===== config.mk =====
export PLATFORM = ihp-sg13g2
export DESIGN_NAME = seq_conv_encoder_punct_flat
export DESIGN_NICKNAME = d
export VERILOG_FILES = /design/src/rtl/seq_conv_encoder_punct_if.sv /design/src/rtl/seq_conv_encoder_punct.sv /design/src/flat_wrapper.sv
export SDC_FILE = /design/constraint.sdc
export NUM_CORES = 1
export LEC_CHECK = 0
export ABC_CLOCK_PERIOD_IN_PS = 1380
export BUFFER_PORTS_ARGS = -buffer_cell sg13g2_buf_1
export CORE_UTILIZATION = 54
export CTS_CLUSTER_SIZE = 5
export DETAILED_ROUTE_END_ITERATION = 8
export PLACE_DENSITY = 0.84
export RECOVER_POWER = 100
export SLEW_MARGIN = 0
export SYNTH_ARGS = -nofsm -noshare
export SYNTH_HDL_FRONTEND = slang
export SYNTH_SLANG_ARGS = --single-unit

===== constraint.sdc =====
create_clock -name clk -period 1.38 [get_ports clk]
set_input_delay 0 -clock clk [delete_from_list [all_inputs] [get_ports clk]]
set_output_delay 0 -clock clk [all_outputs]
set_load 0.02 [all_outputs]

===== src/rtl/seq_conv_encoder_punct_if.sv =====
// Bit-in / coded-symbol-out bus of seq_conv_encoder_punct.
// master = bit source and symbol sink, slave = encoder.
interface seq_conv_encoder_punct_if #(
  parameter int FRAME_W = 16
);
  logic [1:0]         i_code_rate;
  logic               i_diff_en;
  logic [FRAME_W-1:0] i_frame_len;
  logic               i_vld;
  logic               i_data;
  logic               o_rdy;
  logic               o_vld;
  logic               o_sys;
  logic               o_par;
  logic               o_par_keep;
  logic               o_sof;
  logic               o_eof;

  modport master (
    output i_code_rate, i_diff_en, i_frame_len, i_vld, i_data,
    input  o_rdy, o_vld, o_sys, o_par, o_par_keep, o_sof, o_eof
  );

  modport slave (
    input  i_code_rate, i_diff_en, i_frame_len, i_vld, i_data,
    output o_rdy, o_vld, o_sys, o_par, o_par_keep, o_sof, o_eof
  );
endinterface


===== src/rtl/seq_conv_encoder_punct.sv =====
// Frame-based systematic convolutional encoder with zero-tail termination and puncturing.
// Latency: clog2(K)+2 cycles from the accept (or tail-inject) edge to o_vld.
// Backpressure: none from downstream; o_rdy drops only for the K-1 cycle tail.
module seq_conv_encoder_punct #(
  parameter int           K       = 89,
  parameter logic [K-1:0] POLY    = 89'hD354E3267,
  parameter int           FRAME_W = 16
) (
  input logic                     clk,
  input logic                     reset_n,
  seq_conv_encoder_punct_if.slave bus
);

  localparam int D = $clog2(K);
  localparam int W = 1 << D;

  typedef enum logic [1:0] {IDLE, DATA, TAIL} state_t;

  typedef struct packed {
    logic vld;
    logic sys;
    logic sof;
    logic eof;
    logic keep;
  } side_t;

  function automatic logic [2:0] last_phase(input logic [1:0] rate);
    case (rate)
      2'd0:    return 3'd0;
      2'd1:    return 3'd1;
      2'd2:    return 3'd2;
      default: return 3'd6;
    endcase
  endfunction

  state_t             state;
  logic               rdy_q;
  logic [FRAME_W-1:0] cnt;
  logic [FRAME_W-1:0] len_q;
  logic [1:0]         rate_q;
  logic               diff_q;
  logic               prev_d;
  logic [2:0]         pcnt;
  logic [D-1:0]       tail_cnt;

  logic in_vld, in_d, in_sof, in_eof, in_keep;

  logic               accept, start, in_tail, tail_last, sym;
  logic               d_now, keep_now, phase_wrap;
  logic [1:0]         rate_use;
  logic [2:0]         phase;
  logic               prev_use, diff_use;
  logic [FRAME_W-1:0] len_eff;

  logic [K-2:0]   sr;
  logic [K-1:0]   v;
  logic [2*W-2:0] tree;
  side_t          side [0:D];

  assign accept    = bus.i_vld & rdy_q;
  assign bus.o_rdy = rdy_q;

  always_comb begin
    start      = accept && (state == IDLE);
    len_eff    = (bus.i_frame_len == '0) ? FRAME_W'(1) : bus.i_frame_len;
    rate_use   = start ? bus.i_code_rate : rate_q;
    phase      = start ? 3'd0 : pcnt;
    prev_use   = start ? 1'b0 : prev_d;
    diff_use   = start ? bus.i_diff_en : diff_q;
    in_tail    = (state == TAIL);
    tail_last  = in_tail && (tail_cnt == D'(K-2));
    sym        = accept || in_tail;
    // tail bits bypass the pre-coder so the register flushes with raw zeros
    d_now      = in_tail ? 1'b0 : (bus.i_data ^ (diff_use & prev_use));
    phase_wrap = (phase == last_phase(rate_use));
    keep_now   = phase_wrap || tail_last;
  end

  always_ff @(posedge clk) begin
    if (!reset_n) begin
      state    <= IDLE;
      rdy_q    <= 1'b0;
      cnt      <= '0;
      len_q    <= '0;
      rate_q   <= '0;
      diff_q   <= 1'b0;
      prev_d   <= 1'b0;
      pcnt     <= '0;
      tail_cnt <= '0;
      in_vld   <= 1'b0;
      in_d     <= 1'b0;
      in_sof   <= 1'b0;
      in_eof   <= 1'b0;
      in_keep  <= 1'b0;
    end else begin
      in_vld  <= sym;
      in_d    <= d_now;
      in_sof  <= start;
      in_eof  <= tail_last;
      in_keep <= keep_now;
      if (sym) pcnt <= phase_wrap ? 3'd0 : phase + 3'd1;
      if (accept) prev_d <= d_now;
      case (state)
        IDLE: begin
          rdy_q <= 1'b1;
          if (start) begin
            rate_q   <= bus.i_code_rate;
            diff_q   <= bus.i_diff_en;
            len_q    <= len_eff;
            cnt      <= FRAME_W'(1);
            tail_cnt <= '0;
            if (len_eff == FRAME_W'(1)) begin
              state <= TAIL;
              rdy_q <= 1'b0;
            end else begin
              state <= DATA;
            end
          end
        end
        DATA: begin
          if (accept) begin
            cnt <= cnt + 1'b1;
            if ((cnt + 1'b1) == len_q) begin
              state <= TAIL;
              rdy_q <= 1'b0;
            end
          end
        end
        TAIL: begin
          tail_cnt <= tail_cnt + 1'b1;
          if (tail_last) begin
            state <= IDLE;
            rdy_q <= 1'b1;
          end
        end
        default: state <= IDLE;
      endcase
    end
  end

  // frame start restarts the shift register from all-zero history
  always_comb begin
    v = {(in_sof ? {(K-1){1'b0}} : sr), in_d};
  end

  // tree holds all levels back to back: level l has W>>l bits
  always_ff @(posedge clk) begin
    if (!reset_n) begin
      sr   <= '0;
      tree <= '0;
      for (int i = 0; i <= D; i++) side[i] <= '0;
      bus.o_vld      <= 1'b0;
      bus.o_sys      <= 1'b0;
      bus.o_par      <= 1'b0;
      bus.o_par_keep <= 1'b0;
      bus.o_sof      <= 1'b0;
      bus.o_eof      <= 1'b0;
    end else begin
      if (in_vld) sr <= v[K-2:0];
      tree[W-1:0] <= W'(v & POLY);
      for (int l = 1; l <= D; l++) begin
        for (int j = 0; j < (W >> l); j++) begin
          tree[2*W - 2*(W >> l) + j] <= tree[2*W - 2*(W >> (l-1)) + 2*j]
                                      ^ tree[2*W - 2*(W >> (l-1)) + 2*j + 1];
        end
      end
      side[0] <= {in_vld, in_d, in_sof, in_eof, in_keep};
      for (int i = 1; i <= D; i++) side[i] <= side[i-1];
      bus.o_vld      <= side[D].vld;
      bus.o_sys      <= side[D].vld & side[D].sys;
      bus.o_par      <= side[D].vld & tree[2*W-2];
      bus.o_par_keep <= side[D].vld & side[D].keep;
      bus.o_sof      <= side[D].vld & side[D].sof;
      bus.o_eof      <= side[D].vld & side[D].eof;
    end
  end

endmodule


===== src/flat_wrapper.sv =====
// flat-port wrapper written by rule: the top's interface ports become plain ports
module seq_conv_encoder_punct_flat 
#(
  parameter int           K       = 89,
  parameter logic [K-1:0] POLY    = 89'hD354E3267,
  parameter int           FRAME_W = 16
)
  (clk, reset_n, bus_i_code_rate, bus_i_diff_en, bus_i_frame_len, bus_i_vld, bus_i_data, bus_o_rdy, bus_o_vld, bus_o_sys, bus_o_par, bus_o_par_keep, bus_o_sof, bus_o_eof);
  seq_conv_encoder_punct_if #(.FRAME_W(FRAME_W)) bus_i ();
  input logic clk;
  input logic reset_n;
  input wire logic [$bits(bus_i.i_code_rate)-1:0] bus_i_code_rate;
  input wire logic [$bits(bus_i.i_diff_en)-1:0] bus_i_diff_en;
  input wire logic [$bits(bus_i.i_frame_len)-1:0] bus_i_frame_len;
  input wire logic [$bits(bus_i.i_vld)-1:0] bus_i_vld;
  input wire logic [$bits(bus_i.i_data)-1:0] bus_i_data;
  output wire logic [$bits(bus_i.o_rdy)-1:0] bus_o_rdy;
  output wire logic [$bits(bus_i.o_vld)-1:0] bus_o_vld;
  output wire logic [$bits(bus_i.o_sys)-1:0] bus_o_sys;
  output wire logic [$bits(bus_i.o_par)-1:0] bus_o_par;
  output wire logic [$bits(bus_i.o_par_keep)-1:0] bus_o_par_keep;
  output wire logic [$bits(bus_i.o_sof)-1:0] bus_o_sof;
  output wire logic [$bits(bus_i.o_eof)-1:0] bus_o_eof;
  assign bus_i.i_code_rate = bus_i_code_rate;
  assign bus_i.i_diff_en = bus_i_diff_en;
  assign bus_i.i_frame_len = bus_i_frame_len;
  assign bus_i.i_vld = bus_i_vld;
  assign bus_i.i_data = bus_i_data;
  assign bus_o_rdy = bus_i.o_rdy;
  assign bus_o_vld = bus_i.o_vld;
  assign bus_o_sys = bus_i.o_sys;
  assign bus_o_par = bus_i.o_par;
  assign bus_o_par_keep = bus_i.o_par_keep;
  assign bus_o_sof = bus_i.o_sof;
  assign bus_o_eof = bus_i.o_eof;
  seq_conv_encoder_punct #(.K(K), .POLY(POLY), .FRAME_W(FRAME_W)) u_core (.clk(clk), .reset_n(reset_n), .bus(bus_i));
endmodule

; ---- Yosys cells after proc, flatten, opt, wreduce, memory -nomap -nowiden
; Memory sizes are Yosys's and may differ from the RTL's.
; Cells that the tools add are included.
; Widths: inputs -> output; s select.
[word_totals]
ff_bits = 350
ram_bits = 40
word_cells = 233
n_memories = 1
[classes]
add_sub_neg = 3
eq_ne = 12
muxes = 36
n_bitwise = 143
reduce_logical = 15
[mem_list]
columns = name, depth, width, rd, rd_ports_with_merged_regs, write_ports, line
row1 = u_core.side, 8, 5, 8, 0, 8, seq_conv_encoder_punct.sv:58  ; side_t side [0:D];
[op_table]
columns = cell, n
row1 = $xor 1x1->1, 128
row2 = $mux 16, 3
row3 = $mux 5, 8
row4 = $mux 35, 1
row5 = $pmux 16 s2, 1
row6 = $add 16x1->16 const B, 1
row7 = $eq 16x1->1 const B, 1
row8 = $eq 16x16->1, 1
row9 = $logic_not 16->1, 1
row10 = $pmux 7 s2, 1
row11 = $mux 2, 6
row12 = $mux 1, 10
row13 = $pmux 3 s3, 1
row14 = $or 1x1->1, 8
row15 = $reduce_and 4->1, 2
row16 = $add 7x1->7 const B, 1
row17 = $and 1x1->1, 7
row18 = $eq 7x7->1 const B, 1
row19 = $mux 7, 1
row20 = $mux 3, 2
row21 = $ne 2x1->1 const B, 3
row22 = $pmux 2 s3, 1
row23 = $eq 2x1->1 const B, 2
row24 = $eq 2x2->1 const B, 2
row25 = other kinds (11), 16

; ---- Depth between registers and ports, before layout
; Gate-level depths: netlist of the first run.
[logic_depth]
depth_word = 7
mapped_depth = 10
ltp_nobuf = 7

; ---- Worst setup path before layout of the first run
; No wires, ideal clock.
[synth_path]
path_kind = flip-flop to flip-flop
start = register u_core.cnt[2]
end = register u_core.state[1]
setup_time_ns = 0.117
arrival_ns = 1.333
t_required_ns = 1.263
path_slack_ns = -0.070
stages_incl_launch_ff = 9
n_path_buf = 1
synth_period_minus_slack_ns = 1.450
path_cell_list = dfrbpq_1 buf_16 nand4_1 nor4_2 xor2_1 nor3_1 a21oi_2 nor4_2 a21o_1
[synth_via]
elab_chain_cells = 4
[synth_rtl]
columns = item, line
row1 = "start, declared", seq_conv_encoder_punct.sv:38  ; logic [FRAME_W-1:0] cnt;
row2 = "start signal, assigned", seq_conv_encoder_punct.sv:122  ; cnt <= cnt + 1'b1;
row3 = $add 16x1->16, seq_conv_encoder_punct.sv:123  ; if ((cnt + 1'b1) == len_q) begin
row4 = $eq 16x16->1, seq_conv_encoder_punct.sv:123
row5 = $ne 2x1->1 (no line), -
row6 = $reduce_and 4->1 (no line), -
row7 = "end signal, assigned", seq_conv_encoder_punct.sv:124  ; state <= TAIL;
row8 = "end signal, assigned", seq_conv_encoder_punct.sv:132  ; state <= IDLE;
row9 = "end signal, assigned", seq_conv_encoder_punct.sv:136  ; default: state <= IDLE;
row10 = "end, declared", seq_conv_encoder_punct.sv:36  ; state_t state;
; Every way passes these cells.
; A chain may end at the register's enable or synchronous reset.

; ---- Worst setup path after layout of the first run
[layout_path]
start = register u_core.cnt[6]
end = register u_core.state[1]
; Same word-level chain as after synthesis.

==> results of run 1 <==
-- Yosys cell counts, drive strengths merged --
master / count / area share
nor2b: 9 / 0.0055
nand2: 58 / 0.029
nand2b: 38 / 0.023
buf: 57 / 0.033
and4: 2 / 0.0020
and3: 4 / 0.0034
nand3b: 37 / 0.032
a221oi: 4 / 0.0039
inv: 11 / 0.0040
nor3: 20 / 0.013
or3: 3 / 0.0026
mux2: 10 / 0.012
tiehi: 1 / 0.00049
and2: 86 / 0.053
or2: 4 / 0.0024
xnor2: 32 / 0.031
o21ai: 19 / 0.012
nand3: 13 / 0.0079
dfrbpq: 188 / 0.62
a22oi: 14 / 0.010
nor2: 63 / 0.031
nand4: 7 / 0.0051
a21oi: 68 / 0.042
a21o: 10 / 0.0086
nor4: 8 / 0.0073
xor2: 7 / 0.0068
-- critical path, cell delays in order (launching register included) --
cell      delay [ns]
dfrbpq_1        0.20
nand4_1         0.16
buf_4           0.13
buf_1           0.09
nor2_1          0.12
xnor2_1         0.12
mux2_1          0.11
a22oi_1         0.08
nor4_2          0.20
a21o_1          0.15
-- power breakdown --
part	internal, mW	switching [mW]	total (mW)
Clock	3.44	1.62	5.06
Sequential	7.49	0.0445	7.53
Combinational	0.229	0.326	0.555
Total	11.2	1.99	13.2
-- sequential cells by signal (all words and copies together) (netlist names), 2 cells and up --
signal and flops:
u_core.tree 54, u_core.cnt 16, u_core.len_q 16, u_core.pcnt 3, u_core.rate_q 2, u_core.state 2, u_core.tail_cnt 7, u_core.sr 35
u_core.side 39
-- layout by cell type, fill, tap and decap left out, types with 22 or more instances in the layout --
cell type	instances
and2_1	86
nor2_1	62
dfrbpq_1	184
a21oi_1	67
nand3b_1	37
buf_1	123
xnor2_1	32
nand2b_1	38
tiehi	188
buf_8	35
dlygate4sd3_1	22
nand2_1	57
-- final timing paths --
path	to	cells past startpoint	slack [ns]
worst max-delay path	u_core.state[1]	9	-0.09
worst min-delay path	u_core.diff_q	4	0.17
worst max register to register	u_core.state[1]	9	-0.09
worst min register to register	u_core.bus.o_sys	1	0.25
-- logic make-up (layout without fill, tap and decap cells) --
logic type / after synthesis / count (layout) / share of synthesized area
AOI/OAI and AO/OA: 115 / 115 / 0.0762
xor gates and xnor gates: 39 / 39 / 0.0381
buffers and inverters: 68 / 221 / 0.0373
DFF: 188 / 188 / 0.620
muxes: 10 / 10 / 0.0122
other: 1 / 188 / 0.000489
and+or+nand+nor: 352 / 352 / 0.216
-- layer usage --
metal,GRT usage,wire [um]
Metal2,0.213,12900
Metal3,0.110,8490
Metal4,0.00188,743
Metal5,0,39
-- area by class of cell --
class,count,area share
tie cells,188,0.0731
inverters,11,0.00321
clock buffers,49,0.0806
clock inverters,4,0.00117
flip-flops and latches,188,0.494
repair buffers,157,0.0747
multi-input cells,516,0.273
-- what timing repair did --
item                                    CTS  global route
endpoints found under the hold margin    29             0
hold buffers                             22             0
pin swaps                                11            13
setup buffers                             8             3
endpoints found under the setup margin    4             7
resized for setup                         7             7
-- metrics by stage --
step	setup TNS (ns)	cell area (um^2)	utilization
4_1_cts	-0.131	18700	0.696
2_1_floorplan	-0.0164	16200	-
3_5_place_dp	-0.194	16700	0.622
6_report	-0.180	18700	0.696
5_1_grt	-0.630	18700	0.696
3_3_place_gp	0	16700	0.622
==> results.toml, run 1 <==
[synthesis]
synth_cell_types = 33
ys_seq_area_frac = 0.620
syn_inst = 773
syn_area_per_cell_um2 = 19.2
ys_seq_elements = 188
synth_area_mm2 = 0.0149
yosys_warnings = 1

[critical_path]
cp_max_fo = 5
arrival_ns = 1.71
cp-end-kind = "register"
r2r_start = "u_core.cnt[6]"
cp-start-kind = "register"
worstSetupPathType = "register to register"
startpoint = "u_core.cnt[6]"
required_ns = 1.63

[floorplanning]
die_area_mm2 = 0.0403
core_region_area_mm2 = 0.0268
die_w_um = 201
fp.dieH_um = 201
initial_utilization = 0.553
io_pins = 30
num_rows = 43
taps = 0

[routing]
first_iter_violations = 355
wl_um = 22200
viasPerCell = 5.17
route.detailed.drc = 0
vias = 5756
first_pass_iters = 4
final_antenna_net_count = 0
wl_per_cell_um = 19.9

[placed_design]
portBuffers = 29
dp_cells = 1030
dp_hpwl_um = 15500
pre_cts_ws_ns = -0.0822
gp_congestion = 0.536

[clock_tree]
clk_pin_slew_worst_paths_ns = 0.03
clockBufferDepth = 3
clock_latency_ns = 0.37
cts_tree = "built"
clock_sinks = 188
cts-htree-levels = 5
cts_inserted_buffers = 49
clockRootBuffer = "buf_8"

[timing]
final.setup_skew_ns = 0.0112
period_share = 1.06
max_slew_margin = 0.894
tightest_slew_ns = 0.266
fmax_mhz = 682
hold_ws_ns = 0.168
hold_viol = 0
drv_fanout = 1
setup_viol = 3
period_minus_slack_ns = 1.47
rsz0062_at_grt = "yes"
fin_ws_ns = -0.0857
slew_violations = 0

[finish]
n_fill_cell = 1154
fin_nets = 1134
fin_cells = 1113
multiInputGateArea_mm2 = 0.00511
seq_area_mm2 = 0.00922
syn_to_final_growth_pct = 25.7
n_antenna_cell = 0
layout-drive-gt1-share = 0.0656

[outcome]
violations = "max-fanout violations, negative setup slack"
outcome = "complete, but fails checks"

[global_routing]
grt-ovfl-total = 0
track_usage = 0.0783
antenna_found_initial = 0
grt_pass1_wl_um = 37200
grt_max_degree = 17
grt_pass1_vias = 6019

[power_and_ir_drop]
peakVddDrop_uv = 9660
total_power_mw = 13.2
power_density_mw_per_mm2 = 704
cellLeakagePower_nw = 635

[hold_path]
worstHoldStart = "bus_i_diff_en"
hold_path_class = "primary input to register"

[job]
cap_violations = 0
Note: power is estimated with default switching activity, not from simulation.
==> inputs of run 2 (changes only) <==
Settings changed: ABC_AREA set to 1, PLACE_DENSITY 0.84 to 0.85.
==> results.toml, run 2 <==
[finish]
syn_to_final_growth_pct = 29.6
fin_cells = 1221
layout-drive-gt1-share = 0.0868
seq_area_mm2 = 0.00921
regMostFlops = "u_core.tree"
largest_reg_flops = 54
n_antenna_cell = 0
layout_common_cells = "tiehi (188), dfrbpq_1 (186), buf_1 (143), nand2_1 (130), inv_1 (124)"
multiInputGateArea_mm2 = 0.00426
fin_nets = 1241
final_common_cell = "tiehi"
reg_top3 = "u_core.tree: 54 flops, u_core.side: 39 flops, u_core.sr: 35 flops"
n_fill_cell = 1045

[timing]
period_minus_slack_ns = 2.12
fin_ws_ns = -0.743
period_share = 1.54
max_slew_margin = 0.865
tightest_slew_ns = 0.338
final.setup_skew_ns = 0.00432
rsz0062_at_grt = "yes"
drv_fanout = 1
slew_violations = 0
hold_viol = 0
fmax_mhz = 471
hold_ws_ns = 0.192
setup_viol = 31

[critical_path]
r2r_slack_ns = -0.74
worstSetupPathType = "register to register"
cp-start-kind = "register"
cp_max_fo = 3
r2r_start = "u_core.cnt[1]"
cp-end-kind = "register"
worst-r2r-cell-count = 19
arrival_ns = 2.37
required_ns = 1.63
rr_endpoint = "u_core.state[0]"

[power_and_ir_drop]
peakVddDrop_uv = 11500
power_density_mw_per_mm2 = 718
cellLeakagePower_nw = 586

[synthesis]
yosys.area.top_type_share = 0.641
ys_seq_elements = 188
yosys.area.top_type = "dfrbpq_1"
yosys_warnings = 1
ys.flop_type = "dfrbpq_1"
synth_cell_types = 31
syn_inst = 836
synth_area_mm2 = 0.0144
yosysMostFrequentCell = "dfrbpq_1"
synth.top_cells.by_count = "dfrbpq_1 (188), nand2_1 (148), inv_1 (124), nor2_1 (97), a21oi_1 (66)"
ys_seq_area_frac = 0.641
syn_area_per_cell_um2 = 17.2
synth_area_leaders = "dfrbpq_1 (64%), nand2_1 (7.5%), nor2_1 (4.9%)"

[floorplanning]
die_area_mm2 = 0.0393
taps = 0
initial_utilization = 0.557
core_region_area_mm2 = 0.0258
num_rows = 42
fp.dieH_um = 198
die_w_um = 198
io_pins = 30

[global_routing]
grt_pass1_vias = 6164
grt_pass1_wl_um = 37400
track_usage = 0.0797
grt_max_degree = 17
antenna_found_initial = 0
grt-ovfl-total = 0

[hold_path]
hold_path_class = "primary input to register"
worstHoldStart = "bus_i_diff_en"
min_to = "u_core.diff_q"
min_path_cells = 4

[routing]
final_antenna_net_count = 0
vias = 6307
viasPerCell = 5.17
wl_um = 24400
route.detailed.drc = 0
first_pass_iters = 4
first_iter_violations = 428
wl_per_cell_um = 20.0

[clock_tree]
cts-htree-levels = 5
clock_latency_ns = 0.37
cts_inserted_buffers = 49
clockBufferDepth = 3
cts_tree = "built"
clock_sinks = 188
clockRootBuffer = "buf_8"
clk_pin_slew_worst_paths_ns = 0.03

[placed_design]
dp_hpwl_um = 14700
gp_congestion = 0.502
portBuffers = 29
dp_cells = 1119

[outcome]
outcome = "complete, but fails checks"
violations = "max-fanout violations, negative setup slack"

[job]
cap_violations = 0
run 2: cell count changes in the layout (fill, tap and decap cells not counted), sizes merged, moves of 5 or more:
cell,before,now
nand3b,37,1
a21o,10,1
and2,86,0
mux2,10,0
inv,15,129
nor2,63,100
buf,184,206
nor3,20,10
nand2,58,152
xnor2,32,8
nor2b,9,25
o21ai,19,62
nand2b,38,10
nor4,8,3
run 2: cells by family (layout without fill, tap and decap cells):
family                    count (synthesis)  after routing  synth area share
AOI/OAI and AO/OA                       148            148            0.0968
xor gates and xnor gates                 14             14            0.0141
buffers and inverters                   160            358            0.0693
DFF                                     188            188             0.641
other                                     1            188          0.000505
and+or+nand+nor                         325            325             0.179
run 2: metrics by stage:
step / util / cell area [um^2] / setup WS [ns] / power (mW) / TNS [ns]
after CTS: 0.713 / 18400 / -0.475 / 13.4 / -2.08
after detailed placement: 0.635 / 16400 / -0.454 / 8.24 / -1.65
final: 0.721 / 18600 / -0.743 / 13.4 / -5.08
after floorplan: - / 15700 / -0.449 / 8.10 / -1.65
after global placement: 0.635 / 16400 / -0.375 / 8.22 / -1.27
after global routing: 0.721 / 18600 / -0.888 / 13.8 / -9.68
run 2: timing repair:
| item | CTS | global route |
|---|---|---|
| pin swaps | 10 | 17 |
| gates resized for setup | 19 | 26 |
| setup endpoints to repair | 8 | 32 |
| hold buffers | 23 | 0 |
| hold endpoints to repair | 33 | 0 |
| setup buffers | 6 | 22 |
run 2: area by class of cell:
type	instances	area share
clock buffer	50	0.0811
clock inverter	4	0.00117
multi-input combinational	487	0.228
timing repair buffer	179	0.0844
inverter	125	0.0374
sequential	188	0.494
tie	188	0.0732
run 2: how the worst max path moves through the flow:
stage / endpoint / slack (ns) / startpoint / cells past startpoint
2_1_floorplan: u_core.bus.o_rdy / -0.45 / u_core.cnt[0] / 17
3_3_place_gp: u_core.bus.o_rdy / -0.37 / u_core.cnt[0] / 21
3_5_place_dp: u_core.bus.o_rdy / -0.45 / u_core.cnt[2] / 21
4_1_cts: u_core.bus.o_rdy / -0.48 / u_core.cnt[0] / 16
5_1_grt: u_core.bus.o_rdy / -0.89 / u_core.cnt[1] / 19
6_report: u_core.state[0] / -0.74 / u_core.cnt[1] / 19
run 2: per-layer routing:
metal,part of all wire,routed length (um),track usage
Metal3,0.34,8370,0.104
Metal5,0.0012,29,0
Metal4,0.070,1710,0.00327
Metal2,0.59,14300,0.225
run 2: where the power goes:
group,internal (mW),switching (mW)
Sequential,7.63,0.0663
Combinational,0.217,0.378
Clock,3.45,1.64
Total,11.3,2.09
run 2: critical path, stage by stage, from the launching register on:
cell	delay [ns]
dfrbpq_2	0.19
nand3_1	0.12
nor3_2	0.12
buf_2	0.12
buf_2	0.08
nand3_1	0.16
nand2b_1	0.11
nand2_2	0.07
xor2_1	0.12
nand2_1	0.10
nor2_1	0.11
nand2_1	0.08
nor2_2	0.06
nand3_1	0.11
nor2b_2	0.07
nand3_1	0.10
nand2_2	0.07
nand3_1	0.08
nand2_1	0.07
a21oi_2	0.06
==> inputs of run 3 (changes only) <==
Settings changed: SETUP_SLACK_MARGIN set to 0.1.
==> results.toml, run 3 (same netlist as run 2, synthesis figures left out) <==
[timing]
slew_violations = 0
fmax_mhz = 516
max_slew_margin = 0.888
setup_viol = 11
final.setup_skew_ns = 0.0111
rsz0062_at_grt = "yes"
period_minus_slack_ns = 1.94
tightest_slew_ns = 0.282
drv_fanout = 1
hold_ws_ns = 0.0435
fin_ws_ns = -0.557
hold_viol = 0
period_share = 1.40

[critical_path]
cp.depth = 20
cp_num_buf_inv = 1
critPathMaxStageDelay_ns = 0.23
startpoint = "u_core.cnt[2]"
required_ns = 1.63
cp_slowest_cell = "nand4_1"
arrival_ns = 2.19
worst-r2r-cell-count = 20
cp-end-kind = "register"
crit_chain = "buf_1 > nand4_1 > nand2_1 > nand2b_1 > nand2_2 > nand2_2 > nor2_2 > nand2_2 > nor2_2 > nand2_2 > nor2_2 > nand2_2 > nor2_2 > nand3_1 > nor2b_2 > nand3_1 > nand2_2 > nand3_1 > nand2_1 > nor2_2"
worstSetupPathType = "register to register"
cp_top_family = "simple AND/OR/NAND/NOR gates"
rr_endpoint = "u_core.bus.o_rdy"
cp_max_fo = 3
r2r_start = "u_core.cnt[2]"
cp-start-kind = "register"
critPathMostFrequentCell = "nand2_2"
endpoint = "u_core.bus.o_rdy"
r2r_slack_ns = -0.56

[clock_tree]
cts-htree-levels = 5
clk_pin_slew_worst_paths_ns = 0.03
cts_inserted_buffers = 49
clockRootBuffer = "buf_8"
clock_sinks = 188
cts_tree = "built"
clock_latency_ns = 0.37
clockBufferDepth = 3

[hold_path]
hold_path_class = "primary input to register"

[global_routing]
grt-ovfl-total = 0
grt_pass1_wl_um = 38000
grt_pass1_vias = 6106
grt_max_degree = 17
track_usage = 0.0828
antenna_found_initial = 1

[routing]
wl_metal3_um = 8100
route.detailed.drc = 0
vias = 6141
final_antenna_net_count = 0
viasPerCell = 5.05
first_pass_iters = 5
wl_um = 23400
first_iter_violations = 380
wl_metal2_um = 14100
routed-wl-metal4_um = 1260
wl_per_cell_um = 19.3

[finish]
syn_to_final_growth_pct = 29.4
n_antenna_cell = 0
largest_reg_flops = 54
fin_nets = 1236
design_area_mm2 = 0.0186
layout-drive-gt1-share = 0.0896
layout_common_cells = "tiehi (188), dfrbpq_1 (185), buf_1 (141), nand2_1 (128), inv_1 (126)"
final_common_cell = "tiehi"
reg_top3 = "u_core.tree: 54 flops, u_core.side: 39 flops, u_core.sr: 35 flops"
regMostFlops = "u_core.tree"

[power_and_ir_drop]
peakVddDrop_uv = 8950
cellLeakagePower_nw = 587
total_power_mw = 13.4
power_density_mw_per_mm2 = 721

[floorplanning]
num_rows = 42
core_region_area_mm2 = 0.0258
io_pins = 30
die_area_mm2 = 0.0393
die_w_um = 198
fp.dieH_um = 198
initial_utilization = 0.557
taps = 0

[outcome]
violations = "max-fanout violations, negative setup slack"
outcome = "complete, but fails checks"

[placed_design]
gp_congestion = 0.505
portBuffers = 29
dpl_cell_area_mm2 = 0.0164
dp_hpwl_um = 14800

[job]
cap_violations = 0
## run 3: cell types whose count changed in the layout (fill, tap and decap cells not counted), sizes merged
cell | previous run | this run
dlygate4sd3 | 23 | 21
buf | 206 | 203
## run 3: worst register-to-register path, stage delays in order (launching register included)
cell      delay (ns)
dfrbpq_1        0.18
buf_1           0.09
nand4_1         0.23
nand2_1         0.10
nand2b_1        0.08
nand2_2         0.04
nand2_2         0.05
nor2_2          0.08
nand2_2         0.07
nor2_2          0.07
nand2_2         0.06
nor2_2          0.07
nand2_2         0.05
nor2_2          0.05
nand3_1         0.11
nor2b_2         0.06
nand3_1         0.13
nand2_2         0.08
nand3_1         0.10
nand2_1         0.07
nor2_2          0.04
## run 3: timing repair
item / CTS / global route
resized for setup: 13 / 28
endpoints found under the setup margin: 29 / 40
pin swaps: 13 / 20
setup buffers: 15 / 8
endpoints found under the hold margin: 25 / 0
hold buffers: 21 / 0
## run 3: cell type report
type | count | area [um^2]
clock inverters | 4 | 21.8
multi-input cells | 487 | 4280
tie cells | 188 | 1360
repair buffers | 174 | 1530
fillers | 1056 | 7220
inverters | 125 | 689
flip-flops and latches | 188 | 9220
clock buffers | 50 | 1510
## run 3: worst min-delay path by stage
| stage | start | end | depth (start not counted) |
|---|---|---|---|
| global route | bus_i_vld | u_core.state[1] | 6 |
| floorplan | bus_i_frame_len[10] | u_core.len_q[10] | 2 |
| detailed placement | bus_i_diff_en | u_core.diff_q | 3 |
| CTS | bus_i_vld | u_core.cnt[0] | 6 |
| finish | bus_i_vld | u_core.cnt[0] | 6 |
| global placement | bus_i_diff_en | u_core.diff_q | 3 |
## run 3: report_power, final
part           internal, mW  switching [mW]
clock                  3.45            1.66
sequential             7.63          0.0685
combinational         0.225           0.383
## run 3: metal layers
layer	vias up	part of all wire	GRT usage
Metal4	0	0.054	0.00598
Metal3	191	0.35	0.104
Metal1	3353	-	-
Metal5	-	0	0
Metal2	2597	0.60	0.236
## run 3: through the flow
| step | util | setup WS (ns) | TNS (ns) | instances |
|---|---|---|---|---|
| floorplan | - | -0.447 | -1.64 | 1023 |
| finish | 0.720 | -0.557 | -2.65 | 1216 |
| global route | 0.720 | -0.741 | -5.97 | 1216 |
| CTS | 0.715 | -0.472 | -2.15 | 1208 |
| global placement | 0.636 | -0.372 | -1.25 | 1118 |
| detailed placement | 0.636 | -0.481 | -1.90 | 1118 |
